[config.mk]
export PLATFORM = ihp-sg13g2
export DESIGN_NAME = shift_add_mult
export DESIGN_NICKNAME = d
export VERILOG_FILES = /design/src/rtl/shift_add_mult.sv
export SDC_FILE = /design/constraint.sdc
export NUM_CORES = 1
export LEC_CHECK = 0
export ABC_AREA = 1
export BUFFER_PORTS_ARGS = -buffer_cell sg13g2_buf_4
export CORE_MARGIN = 18
export CORE_UTILIZATION = 52
export CTS_BUF_LIST = sg13g2_buf_8
export CTS_CLUSTER_DIAMETER = 120
export DETAILED_ROUTE_END_ITERATION = 10
export MAX_ROUTING_LAYER = Metal4
export PLACE_DENSITY = 0.79
export SETUP_SLACK_MARGIN = 0.02
export SLEW_MARGIN = 5
export SYNTH_ARGS = -nofsm -noshare
export SYNTH_HDL_FRONTEND = slang
export SYNTH_HIERARCHICAL = 1
export SYNTH_SLANG_ARGS = --single-unit
[constraint.sdc]
create_clock -name clk -period 1 [get_ports clk]
set_input_delay 0.15 -clock clk [delete_from_list [all_inputs] [get_ports clk]]
set_output_delay 0.15 -clock clk [all_outputs]
set_load 0.01 [all_outputs]
[src/rtl/shift_add_mult.sv]
// Sequential unsigned N x N shift-add multiplier built on a ripple-carry adder.
// One partial product is accumulated per cycle; product is held until the next completion.

module rca_add #(
   parameter int N = 4
) (
   input  logic [N-1:0] a,
   input  logic [N-1:0] b,
   input  logic         cin,
   output logic [N-1:0] sum,
   output logic         cout
);
   logic [N:0] carry;

   assign carry[0] = cin;

   genvar gi;
   generate
      for (gi = 0; gi < N; gi++) begin : g_fa
         assign sum[gi]      = a[gi] ^ b[gi] ^ carry[gi];
         assign carry[gi+1]  = (a[gi] & b[gi]) | (carry[gi] & (a[gi] ^ b[gi]));
      end
   endgenerate

   assign cout = carry[N];
endmodule

module shift_add_mult #(
   parameter int N = 4
) (
   input  logic           clk,
   input  logic           rst,
   input  logic           start,
   input  logic [N-1:0]   a,
   input  logic [N-1:0]   b,
   output logic           busy,
   output logic           done,
   output logic [2*N-1:0] product
);
   localparam int CW = $clog2(N + 1);

   typedef enum logic [1:0] {IDLE, RUN, DONE} state_t;

   state_t          state_reg, state_next;
   logic [N-1:0]    mcand_reg, mcand_next;
   logic [N-1:0]    hi_reg, hi_next;
   logic [N-1:0]    lo_reg, lo_next;
   logic [CW-1:0]   cnt_reg, cnt_next;
   logic [2*N-1:0]  product_reg, product_next;
   logic            busy_reg, busy_next;
   logic            done_reg, done_next;

   logic [N-1:0]    sum;
   logic            cout;

   rca_add #(.N(N)) u_add (
      .a    (hi_reg),
      .b    (mcand_reg),
      .cin  (1'b0),
      .sum  (sum),
      .cout (cout)
   );

   always_comb begin
      state_next   = state_reg;
      mcand_next   = mcand_reg;
      hi_next      = hi_reg;
      lo_next      = lo_reg;
      cnt_next     = cnt_reg;
      product_next = product_reg;

      case (state_reg)
         IDLE, DONE: begin
            if (start) begin
               mcand_next = a;
               lo_next    = b;
               hi_next    = '0;
               cnt_next   = '0;
               state_next = RUN;
            end else begin
               state_next = IDLE;
            end
         end
         RUN: begin
            // cout becomes the top bit of the shifted accumulator
            if (lo_reg[0])
               {hi_next, lo_next} = {cout, sum, lo_reg[N-1:1]};
            else
               {hi_next, lo_next} = {1'b0, hi_reg, lo_reg[N-1:1]};
            cnt_next = cnt_reg + CW'(1);
            if (cnt_reg == CW'(N - 1)) begin
               product_next = {hi_next, lo_next};
               state_next   = DONE;
            end
         end
         default: state_next = IDLE;
      endcase

      busy_next = (state_next == RUN);
      done_next = (state_next == DONE);
   end

   always_ff @(posedge clk) begin
      if (rst) begin
         state_reg   <= IDLE;
         mcand_reg   <= '0;
         hi_reg      <= '0;
         lo_reg      <= '0;
         cnt_reg     <= '0;
         product_reg <= '0;
         busy_reg    <= 1'b0;
         done_reg    <= 1'b0;
      end else begin
         state_reg   <= state_next;
         mcand_reg   <= mcand_next;
         hi_reg      <= hi_next;
         lo_reg      <= lo_next;
         cnt_reg     <= cnt_next;
         product_reg <= product_next;
         busy_reg    <= busy_next;
         done_reg    <= done_next;
      end
   end

   assign busy    = busy_reg;
   assign done    = done_reg;
   assign product = product_reg;
endmodule

==> flow_metrics.tcl, run 1 <==
set metrics [dict create \
    antenna_found_initial 0 \
    path_cells "xor2_1, nand2_1, nand2_2, nand2_2, nand2_2, nand2_2, nand2_2, nand2_2, o21ai_1, nand2_1, a21oi_1" \
    crit_slowest_cell "dfrbpq_2" \
    die_height_um 103 \
    internal-power_uw 1850 \
    postCtsSetupBuffers 0 \
    drt_iter0_markers 73 \
    slowest_delay_ps 190 \
    yosys_warnings 4 \
    slew_headroom_pct 93.5 \
    regToRegSetupSlack_ps -4 \
    period_share_pct 100 \
    violations "negative setup slack" \
    path_buf_inv 0 \
    cts_tree "built" \
    h-tree-depth 2 \
    crit_required_ps 1020 \
    end_kind "register" \
    final_cells 227 \
    p_sw_uw 379 \
    dp.cells 219 \
    grt_overflow 0 \
    status "finished, violations left" \
    worstSkewPairLatency_ps 140 \
    swShare_pct 17.0 \
    pwr-share-clk_pct 28.3 \
    dieArea_um2 10600 \
    worstReg2RegStart "hi_reg[1]" \
    hold_buffers 0 \
    synthCells 159 \
    syn_area_um2 2330 \
    slew_viol_final 0 \
    final-hold-violation-count 0 \
    die_x_um 103 \
    avgSynthCellArea_um2 14.7 \
    crit_type "reg -> reg" \
    drv_fanout 0 \
    crit_top_cell "nand2_2" \
    ant_nets 0 \
    setup_violations 1 \
    worst_pin_slew_ps 163 \
    worstSetupStartpointType "register" \
    root_buffer "buf_8" \
    rsz0062_at_grt "true" \
    rows 17 \
    timing.final.ws_setup_ps -3.98 \
    cellLeakagePower_uw 0.0947 \
    finClkSkew_ps 2.58 \
    wirelength_mm 4.39 \
    arrival_ps 1030 \
    clk_pin_slew_ps 30 \
    vias 1181 \
    first_pass_iters 4 \
    synth-seq-cells 25 \
    ioPinCount 21 \
    p_seq_share_pct 63.7 \
    gr-usage-all-layers_pct 8.98 \
    syn_to_final_growth_pct 32.6 \
    power_density_nw_per_um2 721 \
    drive_gt1_share_pct 20.3 \
    first_global_vias 1204 \
    numPortBuffers 20 \
    critPathMaxFanout 2 \
    final.min_clock_period_ps 1000 \
    core_area_um2 4290 \
    grt_max_degree 9 \
    place_congestion 0.607 \
    finish.net_count 237 \
    vias_per_cell 5.20 \
    post_dp_cell_area_um2 2940 \
    critPathLaunch "hi_reg[1]" \
    largest_reg_flops 8 \
    final_area_um2 3090 \
    ys_seq_area_share_pct 52.5 \
    fmax_mhz 996 \
    antenna_cells 0 \
    start_util_pct 54.4 \
    hold_class "in -> reg" \
    ys_types 19 \
    route.detailed.wl_per_inst_um 19.4 \
    cts_made_buffers 5 \
    path_delay_family "simple AND/OR/NAND/NOR gates" \
    tap_cells 0 \
    pwr-share-comb_pct 8.1 \
    cts.sinks 25 \
    max-vdd-ir-drop_mv 8.90 \
    clock_path_buffers 2 \
    hp-start "rst" \
    grt_pass1_wl_mm 7.45 \
    dp_hpwl_mm 3.38 \
    max_cap_viol_count 0 \
    drc_errors 0 \
]
path summary, 6_finish.rpt:
kind / to / depth (start not counted)
max reg2reg: hi_reg[2] / 11
min: hi_reg[2] / 2
max: hi_reg[2] / 11
min reg2reg: product[6] / 2
placed cells by master, fill, tap and decap left out, drive strengths merged:
| cell | netlist | layout |
|---|---|---|
| xnor2 | 1 | 1 |
| nand3 | 12 | 12 |
| tielo | 1 | 1 |
| nand4 | 1 | 1 |
| nor2 | 9 | 9 |
| nand2 | 51 | 51 |
| buf | 3 | 44 |
| o21ai | 11 | 11 |
| dfrbpq | 25 | 25 |
| inv | 17 | 20 |
| nor3 | 6 | 6 |
| nor2b | 3 | 3 |
| xor2 | 5 | 5 |
| nand2b | 1 | 1 |
| tiehi | 1 | 25 |
| a21oi | 12 | 12 |
per-stage QoR:
stage	TNS [ps]	total power (uW)	hold slack (ps)	worst slack [ps]	util [%]
6_report	-3.98	2230	171	-3.98	72.1
5_1_grt	-575	2310	167	-98.2	72.1
4_1_cts	-1.87	2240	163	-1.87	71.9
3_5_place_dp	-4.20	1600	291	-4.20	68.6
3_3_place_gp	0	1590	279	4.55	68.6
2_1_floorplan	0	1530	203	23.5	-
cells in the mapped netlist:
cell / number / area, um^2
nand4_1: 1 / 10.9
nor2_1: 6 / 43.5
a21oi_1: 12 / 109
dfrbpq_1: 25 / 1220
o21ai_1: 11 / 99.8
buf_1: 3 / 21.8
nand2_1: 47 / 341
nand3_1: 12 / 109
inv_1: 15 / 81.6
xnor2_1: 1 / 14.5
tiehi: 1 / 7.26
inv_4: 2 / 21.8
xor2_1: 5 / 72.6
tielo: 1 / 7.26
nor2b_1: 3 / 27.2
nor2_2: 3 / 32.7
nand2b_1: 1 / 9.07
nor3_1: 6 / 54.4
nand2_2: 4 / 43.5
worst register-to-register path, stage delays in order (launching register included):
cell and delay [ps]:
dfrbpq_2 190, xor2_1 120, nand2_1 70, nand2_2 50, nand2_2 60, nand2_2 50
nand2_2 50, nand2_2 30, nand2_2 50, o21ai_1 60, nand2_1 70, a21oi_1 80
cell type report:
type                            instances  area [um^2]
Clock inverter                          3         16.3
Timing Repair Buffer                   39          448
Fill cell                             199         1200
Multi-Input combinational cell        112          985
Clock buffer                            5          118
Sequential cell                        25         1230
Tie cell                               26          189
Inverter                               17          103
repair_timing:
item,in CTS,in global routing
setup endpoints to repair,5,8
gates resized for setup,2,4
pin swaps,6,4
power by group through the flow:
stage | clock [uW] | sequential (uW) | combinational (uW)
2_1_floorplan | 0 | 1420 | 102
4_1_cts | 646 | 1420 | 173
6_report | 630 | 1420 | 180
5_1_grt | 686 | 1420 | 202
3_5_place_dp | 0 | 1430 | 170
3_3_place_gp | 0 | 1430 | 165
logic make-up (layout without fill, tap and decap cells):
group | Yosys count | count (layout) | synth area share, %
AOI/OAI and AO/OA | 23 | 23 | 8.95
DFF | 25 | 25 | 52.5
and+or+nand+nor | 83 | 83 | 28.8
xor gates and xnor gates | 6 | 6 | 3.74
other | 2 | 26 | 0.623
buffers and inverters | 20 | 64 | 5.37
layer usage:
metal	track usage [%]	vias to the layer above	wire (um)
Metal1	-	636	-
Metal2	18.4	503	2530
Metal3	8.66	42	1710
Metal4	0	0	157
Metal5	-	-	0
No activity file was read; power rests on OpenSTA's default activity.
==> run 2: changes to the inputs <==
- CAP_MARGIN: unset -> 40
- PLACE_DENSITY: 0.79 -> unset
- PLACE_DENSITY_LB_ADDON: unset -> 0.08
==> flow_metrics.tcl, run 2 (synthesis gave the netlist of run 1 again) <==
set metrics [dict create \
    status "finished, violations left" \
    violations "negative setup slack" \
    hold_buffers 0 \
    ant_nets 0 \
    rsz0062_at_grt "true" \
    antenna_cells 0 \
    hold_ws_ps 164 \
    grt_max_degree 9 \
    internal-power_uw 1860 \
    pre_cts_ws_ps -10.1 \
    wirelength_mm 4.47 \
    final_common_cell "nand2_1" \
    drv_fanout 0 \
    route.metal4.wl_um 107 \
    clock_path_buffers 2 \
    dieArea_um2 10600 \
    min_path_cells 2 \
    post_dp_cell_area_um2 2940 \
    first_pass_iters 4 \
    grt_pass1_wl_mm 7.05 \
    wl_metal3_mm 1.63 \
    worstSetupStartpointType "register" \
    ioPinCount 21 \
    worst_pin_slew_ps 174 \
    fmax_mhz 906 \
    die_x_um 103 \
    pwr-share-comb_pct 8.5 \
    clk_pin_slew_ps 30 \
    wirelength_metal2_mm 2.73 \
    largest_reg_flops 8 \
    slew_viol_final 0 \
    dp_hpwl_mm 3.34 \
    arrival_ps 1130 \
    h-tree-depth 2 \
    hold_class "in -> reg" \
    drt_iter0_markers 77 \
    drive_gt1_share_pct 23.2 \
    die_height_um 103 \
    cts_made_buffers 5 \
    vias 1186 \
    critPathMaxFanout 2 \
    start_util_pct 54.4 \
    drc_errors 0 \
    setup_violations 7 \
    power_density_nw_per_um2 708 \
    gr-usage-all-layers_pct 8.56 \
    seq_area_um2 1230 \
    reg2reg_depth 9 \
    reg2reg_to "hi_reg[1]" \
    timing.final.ws_setup_ps -104 \
    cts_tree "built" \
    max_cap_viol_count 0 \
    hold_end "hi_reg[0]" \
    pwr-share-clk_pct 28.4 \
    end_kind "register" \
    worstReg2RegStart "hi_reg[1]" \
    syn_to_final_growth_pct 35.9 \
    numPortBuffers 20 \
    final_area_um2 3170 \
    regToRegSetupSlack_ps -100 \
    cts.sinks 25 \
    vias_per_cell 5.09 \
    period_share_pct 110 \
    fillCellCount 205 \
    cellLeakagePower_uw 0.0876 \
    layout_common_cells "nand2_1 (39), tiehi (25), dfrbpq_1 (22)" \
    max-vdd-ir-drop_mv 7.39 \
    crit_type "reg -> reg" \
    slew_headroom_pct 93.1 \
    p_seq_share_pct 63.1 \
    crit_required_ps 1020 \
    final.min_clock_period_ps 1100 \
    tap_cells 0 \
    finish.net_count 243 \
    final-hold-violation-count 0 \
    multi_input_area_um2 1020 \
    first_global_vias 1170 \
    worstSkewPairLatency_ps 140 \
    core_area_um2 4290 \
    antenna_found_initial 0 \
    grt_overflow 0 \
    finClkSkew_ps 2.21 \
    swShare_pct 17.3 \
    rows 17 \
    root_buffer "buf_8" \
    place_congestion 0.628 \
    route.detailed.wl_per_inst_um 19.2 \
    p_total_uw 2240 \
    hp-start "rst" \
    p_sw_uw 389 \
]
-- run 2: how the worst max path moves through the flow --
| stage | start | to | slack, ps | depth (start not counted) |
|---|---|---|---|---|
| 6_report | hi_reg[1] | hi_reg[1] | -100 | 9 |
| 5_1_grt | hi_reg[1] | hi_reg[1] | -190 | 9 |
| 4_1_cts | hi_reg[1] | hi_reg[2] | -50 | 11 |
| 3_5_place_dp | mcand_reg[1] | hi_reg[2] | -10 | 11 |
| 3_3_place_gp | mcand_reg[1] | product[7] | -2 | 11 |
| 2_1_floorplan | hi_reg[0] | product[7] | 20 | 12 |
-- run 2: power groups by stage --
| stage | Sequential [uW] | Clock [uW] | Combinational (uW) |
|---|---|---|---|
| after global placement | 1430 | 0 | 165 |
| final | 1420 | 637 | 190 |
| after CTS | 1420 | 645 | 174 |
| after detailed placement | 1430 | 0 | 170 |
| after floorplan | 1420 | 0 | 102 |
| after global routing | 1420 | 680 | 212 |
-- run 2: through the flow --
step | instances | setup TNS (ps) | util, %
after floorplan | 183 | 0 | -
after global placement | 220 | -2.65 | 68.7
after detailed placement | 220 | -17.1 | 68.7
after CTS | 230 | -100 | 72.3
after global routing | 233 | -1140 | 73.9
final | 233 | -372 | 73.9
-- run 2: routing by layer --
layer	GRT usage [%]	up-vias	share of wire, %
Metal1	-	647	-
Metal2	16.8	506	61
Metal3	8.66	33	36
Metal4	0.138	0	2.4
Metal5	-	-	0
-- run 2: what timing repair did --
action / CTS / global route
pin swaps: 9 / 12
endpoints found under the hold margin: 0 / 0
resized for setup: 2 / 14
setup buffers: 2 / 4
setup endpoints to repair: 5 / 9
cloned: 0 / 0
-- run 2: final cells by class --
type                       count  area share [%]
sequential                    25            38.8
multi-input combinational    112            32.1
timing repair buffer          45            15.6
tie                           26            5.96
clock buffer                   5            3.72
inverter                      17            3.26
clock inverter                 3           0.515
-- run 2: worst max-delay path: stages (launching register included) --
cell	delay [ps]
dfrbpq_2	190
xor2_1	130
nand2_1	90
nand2_2	50
buf_1	70
xor2_1	110
nand2_1	90
o21ai_1	80
nand2_1	120
a21oi_2	70
==> run 3: changes to the inputs <==
- ABC_AREA: 1 -> unset
==> flow_metrics.tcl, run 3 <==
set metrics [dict create \
    route.metal4.wl_um 111 \
    internal-power_uw 1860 \
    path_delay_family "compound AO/OA/AOI/OAI gates" \
    finish.net_count 219 \
    hold_class "in -> reg" \
    h-tree-depth 2 \
    power_density_nw_per_um2 714 \
    vias_per_cell 5.22 \
    clk_pin_slew_ps 30 \
    clock_path_buffers 2 \
    path_buf_inv 2 \
    violations "negative setup slack" \
    wl_metal3_mm 1.54 \
    grt_overflow 0 \
    synthFlopType "dfrbpq_1" \
    ys_types 30 \
    drv_fanout 0 \
    status "finished, violations left" \
    die_x_um 104 \
    cts_tree "built" \
    route.detailed.wl_per_inst_um 19.4 \
    first_global_vias 1082 \
    fillCellCount 208 \
    synth-seq-cells 25 \
    finClkSkew_ps 3.30 \
    dp_hpwl_mm 3.25 \
    max_cap_viol_count 0 \
    vias 1091 \
    pre_cts_ws_ps -50.7 \
    yosys_warnings 4 \
    worst_pin_slew_ps 181 \
    p_total_uw 2210 \
    fin_tns_setup_ps -210 \
    drc_errors 0 \
    drive_gt1_share_pct 19.1 \
    slew_viol_final 0 \
    final_cells 209 \
    final.min_clock_period_ps 1080 \
    gr-usage-all-layers_pct 7.69 \
    numPortBuffers 20 \
    avgSynthCellArea_um2 17.0 \
    start_util_pct 55.2 \
    final-hold-violation-count 0 \
    core_area_um2 4350 \
    syn_area_um2 2400 \
    critPathMaxFanout 4 \
    first_pass_iters 4 \
    drt_iter0_markers 62 \
    ioPinCount 21 \
    ys_seq_area_share_pct 51.0 \
    slew_headroom_pct 92.8 \
    wirelength_mm 4.06 \
    yosys-top-cells-count "dfrbpq_1 (25), nand2_1 (25), a21oi_1 (16)" \
    fmax_mhz 927 \
    cts.sinks 25 \
    worstSkewPairLatency_ps 140 \
    period_share_pct 108 \
    dieArea_um2 10800 \
    dp.cells 196 \
    timing.final.ws_setup_ps -79.2 \
    rows 17 \
    path_cells "a22oi_1, a21oi_2, buf_2, a21oi_1, o21ai_1, buf_2, nand3_1, a21oi_1" \
    crit_type "reg -> reg" \
    ant_nets 0 \
    cellLeakagePower_uw 0.0958 \
    pwr-share-comb_pct 7.9 \
    rsz0062_at_grt "true" \
    grt_pass1_wl_mm 6.47 \
    wirelength_metal2_mm 2.41 \
    place_congestion 0.559 \
    arrival_ps 1090 \
    synthCells 141 \
    setup_violations 5 \
    cts_made_buffers 5 \
    netlist.area_leader.share_pct 51.0 \
    slowest_delay_ps 200 \
    crit_slowest_cell "dfrbpq_1" \
    crit_required_ps 1010 \
    tap_cells 0 \
    synth_area_leaders "dfrbpq_1 (51%), nand2_1 (7.6%), a21oi_1 (6.0%), xnor2_1 (4.8%), nor2_1 (4.5%)" \
    yosys.area.top_type "dfrbpq_1" \
    layout_common_cells "nand2_1 (25), tiehi (25), dfrbpq_1 (24)" \
    pwr-share-clk_pct 28.2 \
    swShare_pct 16.0 \
    antenna_found_initial 0 \
    root_buffer "buf_8" \
    max-vdd-ir-drop_mv 15.0 \
    grt_max_degree 9 \
    antenna_cells 0 \
    p_sw_uw 355 \
    worstSetupStartpointType "register" \
    hold_buffers 0 \
    end_kind "register" \
    p_seq_share_pct 63.9 \
    syn_to_final_growth_pct 29.1 \
    largest_reg_flops 8 \
    die_height_um 104 \
]
==> run 3: cells by family (layout without fill, tap and decap cells) <==
group | count (synthesis) | in the layout | synth area share, %
flops | 25 | 25 | 51.0
mux | 7 | 7 | 5.44
xor+xnor | 10 | 10 | 6.05
compound gates | 26 | 26 | 10.6
buf+inv | 7 | 48 | 3.86
other cells | 2 | 29 | 0.605
simple gates | 64 | 64 | 22.5
==> run 3: what timing repair did <==
action | 4_1_cts | 5_1_grt
setup buffers | 0 | 5
endpoints found under the setup margin | 7 | 14
pin swaps | 12 | 4
gates resized for setup | 1 | 0
==> run 3: final cells by class <==
cell class                 count  area, um^2  share of cell area [%]
sequential                    25        1230                    39.6
multi-input combinational    107        1070                    34.5
timing repair buffer          40         459                    14.8
tie                           29         210                    6.79
clock buffer                   5         118                    3.81
clock inverter                 3        16.3                   0.527
==> run 3: worst paths after layout <==
path,start,to,slack [ps],cells after the start
min reg2reg,product[6],product[6],300,2
max,hi_reg[1],product[7],-80,8
max reg2reg,hi_reg[1],product[7],-80,8
min,rst,product[1],170,2
==> run 3: metrics by stage <==
step | utilization [%] | hold slack, ps | instance area (um^2)
after CTS | 70.3 | 167 | 3060
after floorplan | - | 256 | 2600
after detailed placement | 67.2 | 290 | 2920
after global routing | 71.3 | 167 | 3100
final | 71.3 | 169 | 3100
after global placement | 67.2 | 289 | 2920
==> run 3: power groups by stage <==
stage	Clock, uW	Sequential [uW]	Combinational (uW)
floorplan	0	1420	126
global placement	0	1430	164
detailed placement	0	1430	168
CTS	637	1410	169
global route	681	1420	192
finish	624	1420	175
==> run 3: per-layer routing <==
metal | global-route usage [%] | up-vias | share of wire [%]
Metal5 | - | - | 0
Metal4 | 0 | 0 | 2.7
Metal3 | 7.64 | 21 | 38
Metal2 | 15.4 | 465 | 59
Metal1 | - | 605 | -
